## config.mk

```make
export PLATFORM = asap7
export DESIGN_NAME = complex_row_reduce_sequencer_flat
export DESIGN_NICKNAME = d
export VERILOG_FILES = /design/src/rtl/complex_row_reduce_sequencer_if.sv /design/src/rtl/complex_row_reduce_sequencer.sv /design/src/flat_wrapper.sv
export SDC_FILE = /design/constraint.sdc
export NUM_CORES = 1
export LEC_CHECK = 0
export BUFFER_PORTS_ARGS = -buffer_cell BUFx4_ASAP7_75t_R
export CORE_AREA = 2 2 38.5 38.7
export CORNER = BC
export CTS_CLUSTER_DIAMETER = 30
export CTS_CLUSTER_SIZE = 14
export DETAILED_ROUTE_END_ITERATION = 8
export DIE_AREA = 0 0 40.5 40.7
export PLACE_DENSITY = 0.61
export REMOVE_ABC_BUFFERS = 1
export SYNTH_ARGS = -nofsm -noshare
export SYNTH_HDL_FRONTEND = slang
export SYNTH_SLANG_ARGS = --single-unit
```

## constraint.sdc

```tcl
# times in ps, capacitances in fF
create_clock -name clk -period 355 [get_ports clk]
set_input_delay 17.75 -clock clk [delete_from_list [all_inputs] [get_ports clk]]
set_output_delay 17.75 -clock clk [all_outputs]
set_load 1 [all_outputs]
```

## src/rtl/complex_row_reduce_sequencer_if.sv

```systemverilog
// Bundle of command, chunk, datapath and result signals for the complex row-reduce sequencer.
// master: the sequencer; slave: the surrounding buffer, datapath and consumer.
interface complex_row_reduce_sequencer_if #(
    parameter int unsigned element_width = 64,
    parameter int unsigned no_of_units   = 8,
    parameter int unsigned cnt_width     = 4
);
    localparam int unsigned ROW_W = no_of_units * element_width;

    logic                     cmd_valid;
    logic                     cmd_ready;
    logic [cnt_width-1:0]     cmd_chunks;
    logic                     chunk_valid;
    logic                     chunk_ready;
    logic [ROW_W-1:0]         chunk_data;
    logic [ROW_W-1:0]         row_data;
    logic                     row_start;
    logic                     outsider4;
    logic                     tree_done;
    logic                     acc_done;
    logic [element_width-1:0] acc_result;
    logic                     result_valid;
    logic                     result_ready;
    logic [element_width-1:0] result_data;
    logic                     result_err;
    logic                     busy;

    modport master (
        input  cmd_valid, cmd_chunks, chunk_valid, chunk_data,
               tree_done, acc_done, acc_result, result_ready,
        output cmd_ready, chunk_ready, row_data, row_start, outsider4,
               result_valid, result_data, result_err, busy
    );

    modport slave (
        output cmd_valid, cmd_chunks, chunk_valid, chunk_data,
               tree_done, acc_done, acc_result, result_ready,
        input  cmd_ready, chunk_ready, row_data, row_start, outsider4,
               result_valid, result_data, result_err, busy
    );
endinterface

```

## src/rtl/complex_row_reduce_sequencer.sv

```systemverilog
// Sequences one row reduction: fetches N chunks, issues each to the adder tree,
// waits for the accumulated sum and returns it, aborting on a datapath stall.
module complex_row_reduce_sequencer #(
    parameter int unsigned element_width  = 64,
    parameter int unsigned no_of_units    = 8,
    parameter int unsigned cnt_width      = 4,
    parameter int unsigned timeout_cycles = 255
) (
    input logic clk,
    input logic main_reset_n,
    complex_row_reduce_sequencer_if.master bus
);
    localparam int unsigned ROW_W = no_of_units * element_width;
    localparam int unsigned WD_W  = $clog2(timeout_cycles + 1);

    typedef enum logic [2:0] {
        IDLE, ISSUE, WAIT_TREE, WAIT_ACC, RESULT
    } state_e;

    state_e                   state_q, state_d;
    logic [cnt_width-1:0]     count_q, count_d;
    logic [cnt_width-1:0]     issued_q, issued_d;
    logic [cnt_width-1:0]     done_q, done_d;
    logic [WD_W-1:0]          wdog_q, wdog_d;
    logic [ROW_W-1:0]         row_data_q, row_data_d;
    logic                     row_start_q, row_start_d;
    logic                     outsider4_q, outsider4_d;
    logic                     cmd_ready_q, cmd_ready_d;
    logic                     chunk_ready_q, chunk_ready_d;
    logic                     result_valid_q, result_valid_d;
    logic [element_width-1:0] result_data_q, result_data_d;
    logic                     result_err_q, result_err_d;
    logic                     busy_q, busy_d;
    logic                     wdog_expired;

    assign wdog_expired = (wdog_q == WD_W'(timeout_cycles));

    // Next state, counters and datapath-facing registers
    always_comb begin
        state_d       = state_q;
        count_d       = count_q;
        issued_d      = issued_q;
        done_d        = done_q;
        wdog_d        = '0;
        row_data_d    = row_data_q;
        row_start_d   = row_start_q;
        outsider4_d   = 1'b0;
        result_data_d = result_data_q;
        result_err_d  = result_err_q;

        unique case (state_q)
            IDLE: begin
                if (bus.cmd_valid && cmd_ready_q) begin
                    count_d  = bus.cmd_chunks;
                    issued_d = '0;
                    done_d   = '0;
                    if (bus.cmd_chunks == '0) begin
                        result_data_d = '0;
                        result_err_d  = 1'b0;
                        state_d       = RESULT;
                    end else begin
                        row_start_d = 1'b1;
                        state_d     = ISSUE;
                    end
                end
            end
            ISSUE: begin
                if (bus.chunk_valid && chunk_ready_q) begin
                    row_data_d  = bus.chunk_data;
                    outsider4_d = 1'b1;
                    issued_d    = issued_q + 1'b1;
                    state_d     = WAIT_TREE;
                end
            end
            WAIT_TREE: begin
                wdog_d = wdog_q + 1'b1;
                // A completion in the expiry cycle takes priority over the abort
                if (bus.tree_done) begin
                    done_d = done_q + 1'b1;
                    wdog_d = '0;
                    state_d = (done_d == count_q) ? WAIT_ACC : ISSUE;
                end else if (wdog_expired) begin
                    result_data_d = '0;
                    result_err_d  = 1'b1;
                    state_d       = RESULT;
                end
            end
            WAIT_ACC: begin
                wdog_d = wdog_q + 1'b1;
                if (bus.acc_done) begin
                    result_data_d = bus.acc_result;
                    result_err_d  = 1'b0;
                    state_d       = RESULT;
                end else if (wdog_expired) begin
                    result_data_d = '0;
                    result_err_d  = 1'b1;
                    state_d       = RESULT;
                end
            end
            RESULT: begin
                if (bus.result_ready && result_valid_q) begin
                    row_start_d = 1'b0;
                    state_d     = IDLE;
                end
            end
            default: state_d = IDLE;
        endcase

        cmd_ready_d    = (state_d == IDLE);
        chunk_ready_d  = (state_d == ISSUE);
        result_valid_d = (state_d == RESULT);
        busy_d         = (state_d != IDLE);
    end

    always_ff @(posedge clk or negedge main_reset_n) begin
        if (!main_reset_n) begin
            state_q        <= IDLE;
            count_q        <= '0;
            issued_q       <= '0;
            done_q         <= '0;
            wdog_q         <= '0;
            row_data_q     <= '0;
            row_start_q    <= 1'b0;
            outsider4_q    <= 1'b0;
            cmd_ready_q    <= 1'b0;
            chunk_ready_q  <= 1'b0;
            result_valid_q <= 1'b0;
            result_data_q  <= '0;
            result_err_q   <= 1'b0;
            busy_q         <= 1'b0;
        end else begin
            state_q        <= state_d;
            count_q        <= count_d;
            issued_q       <= issued_d;
            done_q         <= done_d;
            wdog_q         <= wdog_d;
            row_data_q     <= row_data_d;
            row_start_q    <= row_start_d;
            outsider4_q    <= outsider4_d;
            cmd_ready_q    <= cmd_ready_d;
            chunk_ready_q  <= chunk_ready_d;
            result_valid_q <= result_valid_d;
            result_data_q  <= result_data_d;
            result_err_q   <= result_err_d;
            busy_q         <= busy_d;
        end
    end

    assign bus.cmd_ready    = cmd_ready_q;
    assign bus.chunk_ready  = chunk_ready_q;
    assign bus.row_data     = row_data_q;
    assign bus.row_start    = row_start_q;
    assign bus.outsider4    = outsider4_q;
    assign bus.result_valid = result_valid_q;
    assign bus.result_data  = result_data_q;
    assign bus.result_err   = result_err_q;
    assign bus.busy         = busy_q;
endmodule

```

## src/flat_wrapper.sv

```systemverilog
// flat-port wrapper written by rule: the top's interface ports become plain ports
module complex_row_reduce_sequencer_flat 
#(
    parameter int unsigned element_width  = 64,
    parameter int unsigned no_of_units    = 8,
    parameter int unsigned cnt_width      = 4,
    parameter int unsigned timeout_cycles = 255
)
  (clk, main_reset_n, bus_cmd_valid, bus_cmd_chunks, bus_chunk_valid, bus_chunk_data, bus_tree_done, bus_acc_done, bus_acc_result, bus_result_ready, bus_cmd_ready, bus_chunk_ready, bus_row_data, bus_row_start, bus_outsider4, bus_result_valid, bus_result_data, bus_result_err, bus_busy);
  complex_row_reduce_sequencer_if #(.element_width(element_width), .no_of_units(no_of_units), .cnt_width(cnt_width)) bus_i ();
  input logic clk;
  input logic main_reset_n;
  input wire logic [$bits(bus_i.cmd_valid)-1:0] bus_cmd_valid;
  input wire logic [$bits(bus_i.cmd_chunks)-1:0] bus_cmd_chunks;
  input wire logic [$bits(bus_i.chunk_valid)-1:0] bus_chunk_valid;
  input wire logic [$bits(bus_i.chunk_data)-1:0] bus_chunk_data;
  input wire logic [$bits(bus_i.tree_done)-1:0] bus_tree_done;
  input wire logic [$bits(bus_i.acc_done)-1:0] bus_acc_done;
  input wire logic [$bits(bus_i.acc_result)-1:0] bus_acc_result;
  input wire logic [$bits(bus_i.result_ready)-1:0] bus_result_ready;
  output wire logic [$bits(bus_i.cmd_ready)-1:0] bus_cmd_ready;
  output wire logic [$bits(bus_i.chunk_ready)-1:0] bus_chunk_ready;
  output wire logic [$bits(bus_i.row_data)-1:0] bus_row_data;
  output wire logic [$bits(bus_i.row_start)-1:0] bus_row_start;
  output wire logic [$bits(bus_i.outsider4)-1:0] bus_outsider4;
  output wire logic [$bits(bus_i.result_valid)-1:0] bus_result_valid;
  output wire logic [$bits(bus_i.result_data)-1:0] bus_result_data;
  output wire logic [$bits(bus_i.result_err)-1:0] bus_result_err;
  output wire logic [$bits(bus_i.busy)-1:0] bus_busy;
  assign bus_i.cmd_valid = bus_cmd_valid;
  assign bus_i.cmd_chunks = bus_cmd_chunks;
  assign bus_i.chunk_valid = bus_chunk_valid;
  assign bus_i.chunk_data = bus_chunk_data;
  assign bus_i.tree_done = bus_tree_done;
  assign bus_i.acc_done = bus_acc_done;
  assign bus_i.acc_result = bus_acc_result;
  assign bus_i.result_ready = bus_result_ready;
  assign bus_cmd_ready = bus_i.cmd_ready;
  assign bus_chunk_ready = bus_i.chunk_ready;
  assign bus_row_data = bus_i.row_data;
  assign bus_row_start = bus_i.row_start;
  assign bus_outsider4 = bus_i.outsider4;
  assign bus_result_valid = bus_i.result_valid;
  assign bus_result_data = bus_i.result_data;
  assign bus_result_err = bus_i.result_err;
  assign bus_busy = bus_i.busy;
  complex_row_reduce_sequencer #(.element_width(element_width), .no_of_units(no_of_units), .cnt_width(cnt_width), .timeout_cycles(timeout_cycles)) u_core (.clk(clk), .main_reset_n(main_reset_n), .bus(bus_i));
endmodule
```

---- Yosys cells after proc, flatten, opt, wreduce, memory -nomap -nowiden ----
Index checks and enable logic that the tools add are counted.
cells by class
  add/subtract/negate cells ............... 2
  multipliers ............................. 0
  divide/modulo/power cells ............... 0
  $lt $le $gt $ge ......................... 0
  eq/ne operators ......................... 14
  shift operators ......................... 0
  multiplexer cells ....................... 32
  bitwise operators ....................... 0
  reductions and logical operators ........ 15
operator list
  cell                                                  number
  two-way mux 64 bit                                    5
  one-hot mux 64 bit (3 select lines)                   1
  two-way mux 3 bit                                     7
  one-hot mux 8 bit (2 select lines)                    1
  one-hot mux 3 bit (5 select lines)                    1
  two-way mux 1 bit                                     10
  adder 8 x 1 -> 8 bit (second input constant)          1
  equality test 8 bit (second input constant)           1
  two-way mux 4 bit                                     2
  two-way mux 8 bit                                     1
  one-hot mux 4 bit (2 select lines)                    1
  AND reduction 4 bit                                   2
  equality test 3 x 1 -> 1 bit (second input constant)  2
  equality test 3 x 2 -> 1 bit (second input constant)  2
  equality test 3 bit (second input constant)           2
  logical NOT 3 bit                                     2
  != test 2 x 1 -> 1 bit (second input constant)        3
  != test 2 bit (second input constant)                 3
  nonzero test 3 bit                                    2
  adder 4 x 1 -> 4 bit (second input constant)          1
  equality test 4 bit                                   1
  logical NOT 4 bit                                     1
  AND reduction 2 bit                                   2
  nonzero test 2 bit                                    2
  other kinds (5)                                       7
word-level totals
  register bits after elaboration ......... 602
  latch bits .............................. 0
  bits in writable memories ............... 0
  memory bits (read-only) ................. 0
  input bits .............................. 587
  logic and storage cells ................. 76
  memories kept ........................... 0

---- Logic depth before layout (Yosys ltp) ----
Gate-level depths: netlist of run 1.
  word-level depth ........................ 6
  gate-level depth with buffers ........... 8

---- Worst setup path before layout of run 1 ----
OpenSTA, ideal clock, no wires.
  path kind ............................... flip-flop to flip-flop
  start ................................... register u_core.wdog_q[0]
  end ..................................... register u_core.result_data_q[10], in the netlist u_core.bus.result_data[10]
  library setup time ...................... 5.6 ps
  arrival time ............................ 208.3 ps
  setup slack ............................. 141.2 ps
  cell stages (with the launch flop) ...... 7
  clock period less this slack ............ 213.8 ps
  cells stage by stage .................... DFFASRHQNx1 -> OR5x1 -> OR4x2 -> NOR2x1 -> OAI21x1 -> BUFx2 -> AO22x1
on the way
  word-level cells in the longest chain between the ends .. 4
  elaborated cells between the ends (all ways) .. 5
  those cells by class .................... eq/ne: 1; mux: 4
RTL lines
  element                                       line                                 RTL
  start: declaration                            complex_row_reduce_sequencer.sv:24   logic [WD_W-1:0] wdog_q, wdog_d;
  start signal: assignment                      complex_row_reduce_sequencer.sv:136  wdog_q <= wdog_d;
  equality test 8 bit *                         complex_row_reduce_sequencer.sv:36   assign wdog_expired = (wdog_q == WD_W'(timeout_cycles));
  two-way mux 64 bit *                          --
  two-way mux 64 bit, on equally long branches  --
  one-hot mux 64 bit (3 select lines) *         --
  end signal: assignment                        complex_row_reduce_sequencer.sv:143  result_data_q <= result_data_d;
  end: declaration                              complex_row_reduce_sequencer.sv:31   logic [element_width-1:0] result_data_q, result_data_d;
Mark *: on every way between the ends. The rest lies on a longest branch, timed or not. The select of a mux whose other input is x is not followed.
A chain may end at the register's enable or synchronous reset.

---- Worst setup path in the final report of run 1 ----
  start ................................... register u_core.state_q[0]
  end ..................................... register u_core.row_data_q[48], in the netlist u_core.bus.row_data[48]
on the way
  word-level cells in the longest chain between the ends .. 2
RTL lines
  element                               line                                 RTL
  start: declaration                    complex_row_reduce_sequencer.sv:20   state_e state_q, state_d;
  start signal: assignment              complex_row_reduce_sequencer.sv:132  state_q <= state_d;
  equality test 3 x 1 -> 1 bit          complex_row_reduce_sequencer.sv:51   unique case (state_q)
  AND reduction 2 bit (no source line)  --
  end signal: assignment                complex_row_reduce_sequencer.sv:137  row_data_q <= row_data_d;
  end: declaration                      complex_row_reduce_sequencer.sv:25   logic [ROW_W-1:0] row_data_q, row_data_d;
Every way passes these cells.

==> flow_metrics.py, run 1 <==
metrics = {
    "status": {
        "status": "finished, violations left",
        "violations": "hold timing",
    },
    "pwr": {
        "ir_worst_vdd_v": 0.00876,
        "p_per_area_nw_per_um2": 23300,
        "fin_total_pwr_w": 0.0160,
        "leakagePower_nw": 341,
    },
    "setup_path": {
        "critPathKind": "reg -> reg",
        "worstPathMaxFanout": 37,
        "arrival_ps": 370,
        "endpoint_kind": "flop",
        "crit_chain": "INVx1 -> AND5x2 -> BUFx6f -> BUFx6f -> NOR2x1 -> AO21x1 -> BUFx2",
        "critical-path-max-stage-delay_ps": 68,
        "cp_common_cell": "BUFx6f",
        "path_buf_inv": 4,
        "startpoint_type": "flop",
        "worstPathRequired_ps": 422,
        "ff2ff_setup_slack_ps": 51,
        "crit_path_top_delay_cell": "AND5x2",
        "critPathTopFamily": "buffers and inverters",
    },
    "synthesis": {
        "synth_area_leaders": "DFFASRHQNx1 61%, NOR2x1 12%, AO21x1 12%, INVx1 7.0%, AO22x1 2.3%",
        "yosys_warnings": 1,
        "synthCells": 2510,
        "synth_area_um2": 372,
        "synth-seq-area-share_pct": 61.3,
        "synth_area_per_cell_um2": 0.148,
        "ys_ff_latch": 601,
        "yosysTopAreaCell": "DFFASRHQNx1",
        "synthArstFlopShare_pct": 100,
        "ys_types": 28,
        "synth_top_cell_area_share_pct": 61.3,
        "synth-main-ff-cell": "DFFASRHQNx1",
    },
    "timing": {
        "maxSlewHeadroom_pct": 44.9,
        "finalHoldViolations": 353,
        "fmax_mhz": 3290,
        "worst_hold_slack_ps": -8.63,
        "post-route-min-period_ps": 304,
        "skew_ps": 11.7,
        "rsz0062_at_grt": "no",
        "drv_slew": 0,
        "setup_viol": 0,
        "worst_pin_slew_ps": 176,
        "period_share_pct": 85.5,
    },
    "place": {
        "dpl.hpwl_um": 11700,
        "globalplace.congestion": 0.598,
        "port_buffers": 1169,
    },
    "global_routing": {
        "grt_pass1_wl_um": 21000,
        "grt_pass1_vias": 30999,
        "grt.total_usage_pct": 10.5,
        "grt_max_degree": 77,
        "grt_overflow_total": 0,
    },
    "clocking": {
        "clock_path_buffers": 3,
        "cts.sink_count": 601,
        "clockRootBuffer": "BUFx8",
        "path_clk_slew_ps": 15,
        "numCtsBuffers": 48,
        "clock_latency_ps": 80,
        "cts_tree": "built",
        "cts.htree.levels": 2,
    },
    "drt": {
        "drtIter0Drc": 965,
        "ant_nets": 0,
        "dr.pass1.iters": 4,
        "viasPerCell": 5.99,
        "routed_wl_um": 16500,
        "wl_per_cell_um": 2.48,
        "vias": 39725,
        "drcViolationCount": 0,
    },
    "die": {
        "die_y_um": 40.7,
        "die_x_um": 40.5,
        "start_util_pct": 28.0,
        "coreArea_um2": 1330,
        "dieArea_um2": 1650,
        "io_pins": 1170,
        "rows": 135,
    },
    "finish": {
        "layout.nets": 6879,
        "drive_gt1_share_pct": 53.1,
        "syn_to_final_growth_pct": 85.2,
        "n_antenna_cell": 0,
    },
    "run": {
        "drv_cap": 0,
    },
    "hold_path": {
        "worst_hold_path_type": "in -> reg",
    },
}
timing repair:
item | 4_1_cts | 5_1_grt
setup buffers | 0 | 0
endpoints found under the setup margin | 0 | 0
hold buffers | 923 | 1106
hold endpoints to repair | 717 | 597
sequential cells by signal, summed over array words and instances, names as in the netlist:
| signal | count |
|---|---|
| u_core.count_q | 4 |
| u_core.bus.outsider4 | 1 |
| u_core.bus.result_err | 1 |
| u_core.bus.chunk_ready | 1 |
| u_core.wdog_q | 8 |
| u_core.bus.row_data | 512 |
| u_core.bus.result_data | 64 |
| u_core.bus.result_valid | 1 |
| u_core.bus.busy | 1 |
| u_core.bus.cmd_ready | 1 |
| u_core.bus.row_start | 1 |
| u_core.done_q | 4 |
| u_core.state_q | 2 |
metrics by stage:
stage	util, %	setup WS [ps]	instance area (um^2)	TNS (ps)	std cells
6_report	51.9	51.5	688	0	6630
5_1_grt	51.9	42.0	688	0	6630
4_1_cts	45.8	65.5	608	0	5524
3_5_place_dp	39.6	84.5	525	0	4551
3_3_place_gp	39.6	88.3	525	0	4551
2_1_floorplan	-	-2450	387	-1208960	2974
worst reg2reg max path: stages, from the launching register on:
cell	delay, ps
DFFASRHQNx1	64
INVx1	27
AND5x2	68
BUFx6f	42
BUFx6f	23
NOR2x1	34
AO21x1	17
BUFx2	14
cell type report:
type                    count  area, um^2
fillers                  5925         639
clock buffers              50        15.1
inverters                 595        26.0
tie cells                 601        26.3
well taps                 338        9.86
repair buffers           3268         276
flip-flops and latches    601         228
multi-input cells        1177         108
cells in the mapped netlist (5+ instances only):
master / number
DFFASRHQNx1: 601
INVx1: 595
NOR2x1: 524
AO21x1: 520
BUFx2: 107
AO22x1: 66
BUFx3: 29
AND3x1: 9
NAND2x1: 8
AND2x2: 7
AOI21x1: 6
XOR2x2: 5
final timing paths:
kind | from | endpoint | depth (start not counted)
worst max-delay path | u_core.state_q[0]$_DFF_PN0_ | u_core.bus.row_data[48]$_DFFE_PN0P_ | 7
worst min-delay path | bus_chunk_data[366] | u_core.bus.row_data[366]$_DFFE_PN0P_ | 5
worst max register to register | u_core.state_q[0]$_DFF_PN0_ | u_core.bus.row_data[48]$_DFFE_PN0P_ | 7
worst min register to register | u_core.wdog_q[4]$_DFF_PN0_ | u_core.wdog_q[4]$_DFF_PN0_ | 2
max in group asynchronous | main_reset_n | u_core.bus.row_data[508]$_DFFE_PN0P_ | 6
min in group asynchronous | main_reset_n | u_core.bus.row_data[52]$_DFFE_PN0P_ | 5
cell usage in the layout (no fill, tap or decap), types with 3 or more instances in the layout:
master	synthesis	final
AOI21x1	6	6
BUFx6f	0	34
XOR2x2	5	5
DFFASRHQNx1	601	601
OR3x1	4	4
NOR2x1	524	524
BUFx8	0	6
AND2x2	7	7
AO221x1	3	3
BUFx3	29	36
AND3x1	9	9
OR2x2	3	3
BUFx4	0	1168
TIEHIx1	1	601
AO22x1	66	66
INVx1	595	595
NAND2x1	8	8
BUFx2	107	2029
AO21x1	520	520
OA21x2	4	4
BUFx16f	0	44
power breakdown:
part           switching (W)  leakage (nW)  total (W)  internal [W]
combinational        0.00320           257    0.00850       0.00530
clock               0.000961          15.2    0.00216       0.00120
sequential          0.000984          69.1    0.00536       0.00438
per-layer routing:
layer  global-route usage (%)  wire length (um)  vias up
M2                       19.8              4900    20881
M3                       18.2              7450     3508
M5                       6.87              1420        4
M7                          0                 0        -
M6                          0                 2        0
M4                       7.79              2690      854
M1                          -                 -    14478
cell families (layout without fill, tap and decap cells):
kind of cell,count (synthesis),count (layout),synth area share [%]
AOI/OAI and AO/OA,606,606,15.2
xor gates and xnor gates,7,7,0.302
buffers and inverters,731,3913,9.79
other,1,601,0.0118
and+or+nand+nor,564,564,13.3
DFF,601,601,61.3
Power figures use the tool's default switching activity.
==> run 2, diff against run 1 <==
--- a/config.mk
+++ b/config.mk
@@ -5,6 +5,7 @@
 export SDC_FILE = /design/constraint.sdc
 export NUM_CORES = 1
 export LEC_CHECK = 0
+export ABC_CLOCK_PERIOD_IN_PS = 355
 export BUFFER_PORTS_ARGS = -buffer_cell BUFx4_ASAP7_75t_R
 export CORE_AREA = 2 2 38.5 38.7
 export CORNER = BC
@@ -12,7 +13,7 @@
 export CTS_CLUSTER_SIZE = 14
 export DETAILED_ROUTE_END_ITERATION = 8
 export DIE_AREA = 0 0 40.5 40.7
-export PLACE_DENSITY = 0.61
+export PLACE_DENSITY = 0.62
 export REMOVE_ABC_BUFFERS = 1
 export SYNTH_ARGS = -nofsm -noshare
 export SYNTH_HDL_FRONTEND = slang
==> run 2 against run 1 <==
Net effect: count of clock-buffer cells in the layout unchanged; the flow still finishes with violations (hold timing); register-to-register slack better by 6 ps; non-clock buffer count up 4; critical path depth shrank 1; fmax up 2.0%; largest power group unchanged.
==> flow_metrics.py, run 2 (synthesized netlist as in run 1, its figures left out) <==
metrics = {
    "status": {
        "status": "finished, violations left",
        "violations": "hold timing",
    },
    "clocking": {
        "cts.htree.levels": 2,
        "numCtsBuffers": 48,
        "clockRootBuffer": "BUFx8",
        "path_clk_slew_ps": 12,
        "cts_setup_buffers": 0,
        "cts_tree": "built",
        "cts.sink_count": 601,
        "cts_hold_buf": 923,
        "clock_path_buffers": 3,
        "clock_latency_ps": 82,
    },
    "timing": {
        "finalHoldViolations": 405,
        "rsz0062_at_grt": "no",
        "skew_ps": 13.8,
        "setup_viol": 0,
        "period_share_pct": 83.8,
        "worst_hold_slack_ps": -8.70,
        "worst_pin_slew_ps": 278,
        "post-route-min-period_ps": 297,
        "drv_slew": 0,
        "fmax_mhz": 3360,
        "maxSlewHeadroom_pct": 13.1,
    },
    "global_routing": {
        "grt_busiest_layer": "M2",
        "grt_overflow_total": 0,
        "grt_util_m4_pct": 7.73,
        "grt.total_usage_pct": 10.3,
        "grt_max_degree": 110,
        "use_m2_pct": 19.5,
        "grt_pass1_vias": 30919,
        "grtUsagem3_pct": 18.2,
        "grt_pass1_wl_um": 20600,
    },
    "drt": {
        "dr.pass1.iters": 4,
        "wl_per_cell_um": 2.46,
        "vias": 39522,
        "drtIter0Drc": 924,
        "viasPerCell": 5.96,
        "routed_wl_um": 16300,
        "ant_nets": 0,
        "drcViolationCount": 0,
    },
    "setup_path": {
        "worstPathRequired_ps": 423,
        "crit_path_start": "u_core.state_q[0]$_DFF_PN0_",
        "crit_path_top_delay_cell": "DFFASRHQNx1",
        "worstPathMaxFanout": 40,
        "critPathKind": "reg -> reg",
        "critPathTopFamily": "buffers and inverters",
        "arrival_ps": 366,
        "critical-path-max-stage-delay_ps": 64,
        "rr_startpoint": "u_core.state_q[0]$_DFF_PN0_",
        "path_buf_inv": 3,
        "startpoint_type": "flop",
        "crit_chain": "INVx1 -> AND5x2 -> BUFx3 -> NOR2x1 -> AO21x1 -> BUFx2",
        "endpoint_kind": "flop",
    },
    "pwr": {
        "p_per_area_nw_per_um2": 23300,
        "ir_worst_vdd_v": 0.00711,
        "leakagePower_nw": 341,
    },
    "finish": {
        "layout.nets": 6883,
        "n_antenna_cell": 0,
        "layout_commonest_cell": "BUFx2",
        "largest_reg_flops": 512,
        "multi_input_area_um2": 108,
        "ff_latch_area_um2": 228,
        "utilization_pct": 51.9,
        "drive_gt1_share_pct": 53.2,
        "layout_common_cells": "2029 x BUFx2, 1168 x BUFx4, 601 x DFFASRHQNx1, 601 x TIEHIx1, 595 x INVx1",
        "fillCellCount": 5784,
        "final_cell_area_um2": 688,
        "syn_to_final_growth_pct": 85.3,
    },
    "hold_path": {
        "worst_hold_path_type": "in -> reg",
        "worstHoldStart": "bus_chunk_data[351]",
    },
    "place": {
        "globalplace.congestion": 0.598,
        "place_area_um2": 525,
        "dpl.hpwl_um": 11500,
        "port_buffers": 1169,
    },
    "die": {
        "start_util_pct": 28.0,
        "coreArea_um2": 1330,
        "io_pins": 1170,
        "rows": 135,
        "dieArea_um2": 1650,
        "die_x_um": 40.5,
        "die_y_um": 40.7,
    },
    "run": {
        "drv_cap": 0,
    },
}
-- run 2: changes by cell type in the layout (fill, tap and decap cells not counted) --
cell	delta
BUFx6f	-1
BUFx3	+5
-- run 2: worst reg2reg max path, delay by kind of cell (launching register included) --
kind                   cells  stage delay [ps]
buffers and inverters      3              106
DFF                        1               64
AOI/OAI and AO/OA          1               19
and+or+nand+nor            2               95
-- run 2: stage by stage --
step | setup WS (ps) | std cells | TNS (ps) | total power, W | hold slack, ps
2_1_floorplan | -2450 | 2974 | -1208960 | 0.00974 | 0.847
4_1_cts | 64.2 | 5528 | 0 | 0.0150 | -50.8
6_report | 57.6 | 6634 | 0 | 0.0160 | -8.70
3_5_place_dp | 86.1 | 4555 | 0 | 0.0119 | 29.4
3_3_place_gp | 92.4 | 4555 | 0 | 0.0118 | 30.1
5_1_grt | 46.8 | 6634 | 0 | 0.0165 | -13.4
-- run 2: worst paths after layout --
path / endpoint / slack, ps / cells past startpoint
min in group asynchronous: u_core.bus.row_data[443]$_DFFE_PN0P_ / 4 / 5
hold reg to reg: u_core.wdog_q[4]$_DFF_PN0_ / 48 / 2
setup / recovery: u_core.bus.row_data[241]$_DFFE_PN0P_ / 58 / 6
hold / removal: u_core.bus.row_data[351]$_DFFE_PN0P_ / -9 / 5
setup reg to reg: u_core.bus.row_data[241]$_DFFE_PN0P_ / 58 / 6
max in group asynchronous: u_core.bus.row_data[347]$_DFFE_PN0P_ / 246 / 5
-- run 2: per-layer routing --
layer	wire [um]	share of wire [%]
M7	0	0
M6	3	0.018
M5	1270	7.8
M4	2730	17
M3	7500	46
M2	4820	30
-- run 2: power breakdown --
group / total (W) / switching, W / internal (W)
combinational: 0.00850 / 0.00320 / 0.00530
clock: 0.00216 / 0.000956 / 0.00120
sequential: 0.00536 / 0.000983 / 0.00438
-- run 2: final cells by class --
cell class	instances	area share [%]
clock buffers	50	2.19
flip-flops and latches	601	33.1
tie cells	601	3.82
well taps	338	1.43
multi-input cells	1177	15.6
repair buffers	3272	40.1
inverters	595	3.78
==> run 3, diff against run 2 <==
--- a/config.mk
+++ b/config.mk
@@ -5,15 +5,15 @@
 export SDC_FILE = /design/constraint.sdc
 export NUM_CORES = 1
 export LEC_CHECK = 0
-export ABC_CLOCK_PERIOD_IN_PS = 355
+export ABC_CLOCK_PERIOD_IN_PS = 287
 export BUFFER_PORTS_ARGS = -buffer_cell BUFx4_ASAP7_75t_R
-export CORE_AREA = 2 2 38.5 38.7
+export CORE_AREA = 2 2 37.7 37.9
 export CORNER = BC
 export CTS_CLUSTER_DIAMETER = 30
 export CTS_CLUSTER_SIZE = 14
 export DETAILED_ROUTE_END_ITERATION = 8
-export DIE_AREA = 0 0 40.5 40.7
-export PLACE_DENSITY = 0.62
+export DIE_AREA = 0 0 39.7 39.9
+export PLACE_DENSITY = 0.64
 export REMOVE_ABC_BUFFERS = 1
 export SYNTH_ARGS = -nofsm -noshare
 export SYNTH_HDL_FRONTEND = slang
==> constraint.sdc (replaced) <==
# times in ps, capacitances in fF
create_clock -name clk -period 287 [get_ports clk]
set_input_delay 14.35 -clock clk [delete_from_list [all_inputs] [get_ports clk]]
set_output_delay 14.35 -clock clk [all_outputs]
set_load 1 [all_outputs]
==> run 3 against run 2 <==
Net effect: the flow still finishes with violations (hold timing); via count grew 1.6%; hold slack got worse by 12 ps; clock power up 24%; flip-flop and latch count stayed put; combinational power grew 25%; final area grew 0.13%; fmax grew 7.9%; worst setup slack worse by 46 ps; critical path depth is 1 lower; global-route usage is 0.76 points higher; wire length up 3.6%; non-clock buffer count increased by 7; critical endpoint is now u_core.bus.row_data[361]$_DFFE_PN0P_; largest power group unchanged.
==> flow_metrics.py, run 3 (synthesized netlist as in run 1, its figures left out) <==
metrics = {
    "setup_path": {
        "crit_path_top_delay_cell": "DFFASRHQNx1",
        "startpoint_type": "flop",
        "worstPathRequired_ps": 356,
        "arrival_ps": 344,
        "ff2ff_setup_slack_ps": 11,
        "rr_startpoint": "u_core.bus.result_valid$_DFF_PN0_",
        "endpoint_kind": "flop",
        "worstPathMaxFanout": 93,
        "critical-path-max-stage-delay_ps": 61,
        "r2r_end": "u_core.bus.row_data[361]$_DFFE_PN0P_",
        "crit_chain": "AND5x2 -> BUFx24 -> NOR2x1 -> AO21x1 -> BUFx2",
        "reg2reg_depth": 5,
        "critPathKind": "reg -> reg",
    },
    "drt": {
        "route.m3.wl_um": 7500,
        "ant_nets": 0,
        "vias": 40145,
        "dr.pass1.iters": 4,
        "topRoutingLayerUsed": "M6",
        "routed_wl_um": 16900,
        "wl_per_cell_um": 2.55,
        "drcViolationCount": 0,
        "drt-m2-wl_um": 4860,
        "wl_m4_um": 3420,
        "viasPerCell": 6.05,
        "drtIter0Drc": 1131,
    },
    "finish": {
        "largest_reg_flops": 512,
        "layout_commonest_cell": "BUFx2",
        "layout_common_cells": "2031 x BUFx2, 1168 x BUFx4, 601 x DFFASRHQNx1, 601 x TIEHIx1, 595 x INVx1",
        "drive_gt1_share_pct": 53.2,
        "fin_cells": 6634,
        "syn_to_final_growth_pct": 85.5,
        "layout.nets": 6890,
        "utilization_pct": 54.3,
        "n_antenna_cell": 0,
    },
    "die": {
        "start_util_pct": 29.3,
        "io_pins": 1170,
        "rows": 132,
        "coreArea_um2": 1270,
        "die_x_um": 39.7,
        "dieArea_um2": 1580,
        "die_y_um": 39.9,
    },
    "timing": {
        "period_share_pct": 96.0,
        "setup_slack_ps": 11.5,
        "setup-tns-final_ps": 0,
        "worst_hold_slack_ps": -21.0,
        "finalHoldViolations": 443,
        "fmax_mhz": 3630,
        "setup_viol": 0,
        "maxSlewHeadroom_pct": 37.2,
        "post-route-min-period_ps": 276,
        "worst_pin_slew_ps": 201,
        "skew_ps": 9.36,
        "drv_slew": 0,
    },
    "clocking": {
        "numCtsBuffers": 48,
        "clock_path_buffers": 3,
        "path_clk_slew_ps": 11,
        "cts.htree.levels": 2,
        "cts.sink_count": 601,
        "clockRootBuffer": "BUFx8",
        "cts_tree": "built",
        "clock_latency_ps": 79,
    },
    "hold_path": {
        "min_to": "u_core.bus.row_data[134]$_DFFE_PN0P_",
        "worst_hold_path_type": "in -> reg",
        "hold_depth": 4,
        "worstHoldStart": "bus_chunk_data[134]",
    },
    "pwr": {
        "ir_worst_vdd_v": 0.00849,
        "seqPwrFrac_pct": 33.3,
        "clkPwrFrac_pct": 13.4,
        "intPower_w": 0.0135,
        "swShare_pct": 32.4,
        "combPwrFrac_pct": 53.3,
        "leakagePower_nw": 343,
        "p_per_area_nw_per_um2": 28900,
        "p_switching_w": 0.00644,
    },
    "place": {
        "place_inst": 4554,
        "dpl.hpwl_um": 11800,
        "port_buffers": 1169,
        "placement.setup.worst_slack_ps": 47.4,
        "globalplace.congestion": 0.646,
    },
    "status": {
        "status": "finished, violations left",
        "violations": "hold timing",
    },
    "global_routing": {
        "grt.total_usage_pct": 11.1,
        "grt_max_degree": 94,
        "grt_pass1_vias": 30979,
        "grt_overflow_total": 0,
        "grt_pass1_wl_um": 21100,
    },
    "run": {
        "drv_cap": 0,
    },
}
-- run 3: area by class of cell --
cell class                      instances  area [um^2]
Fill cell                            5439          581
Timing Repair Buffer                 3279          277
Sequential cell                       601          228
Multi-Input combinational cell       1177          108
Tie cell                              601         26.3
Inverter                              595         26.0
Clock buffer                           50         15.1
Tap cell                              331         9.65
-- run 3: worst max-delay path: cells and delay by family, from the launching register on --
| kind | cells | cell delay [ps] |
|---|---|---|
| buffers and inverters | 2 | 50 |
| AND/OR/NAND/NOR | 2 | 76 |
| flip-flops | 1 | 61 |
| AO/OA/AOI/OAI | 1 | 20 |
-- run 3: power groups by stage --
stage	clock [W]	combinational (W)	sequential (W)
after detailed placement	0	0.00814	0.00662
after floorplan	0	0.00497	0.00609
after global placement	0	0.00809	0.00661
after global routing	0.00278	0.0111	0.00670
final	0.00267	0.0106	0.00663
after CTS	0.00269	0.00933	0.00658
-- run 3: timing repair --
action,in CTS,in global routing
endpoints found under the setup margin,0,0
setup buffers,0,0
resized for setup,0,0
hold buffers,923,1107
hold endpoints to repair,1009,600
-- run 3: worst max path at each step --
stage | depth (start not counted) | slack (ps) | from | to
after floorplan | 4 | -2518 | u_core.state_q[0]$_DFF_PN0_ | u_core.bus.busy$_DFF_PN0_
after global placement | 5 | 50 | u_core.bus.result_valid$_DFF_PN0_ | u_core.bus.busy$_DFF_PN0_
after detailed placement | 5 | 47 | u_core.bus.result_valid$_DFF_PN0_ | u_core.bus.busy$_DFF_PN0_
after CTS | 7 | 35 | u_core.bus.result_valid$_DFF_PN0_ | u_core.bus.row_data[365]$_DFFE_PN0P_
after global routing | 5 | -0.03 | u_core.bus.result_valid$_DFF_PN0_ | u_core.bus.row_data[361]$_DFFE_PN0P_
final | 5 | 11 | u_core.bus.result_valid$_DFF_PN0_ | u_core.bus.row_data[361]$_DFFE_PN0P_
-- run 3: routing by layer --
layer	vias up	GRT usage [%]
M1	14500	-
M3	3965	19.2
M5	10	5.19
M2	20950	21.6
M6	0	0
M7	-	0
M4	720	9.51
-- run 3: stage by stage --
stage / total power [W] / instance area (um^2)
finish: 0.0199 / 689
global route: 0.0206 / 689
CTS: 0.0186 / 609
detailed placement: 0.0148 / 526
global placement: 0.0147 / 526
floorplan: 0.0111 / 387
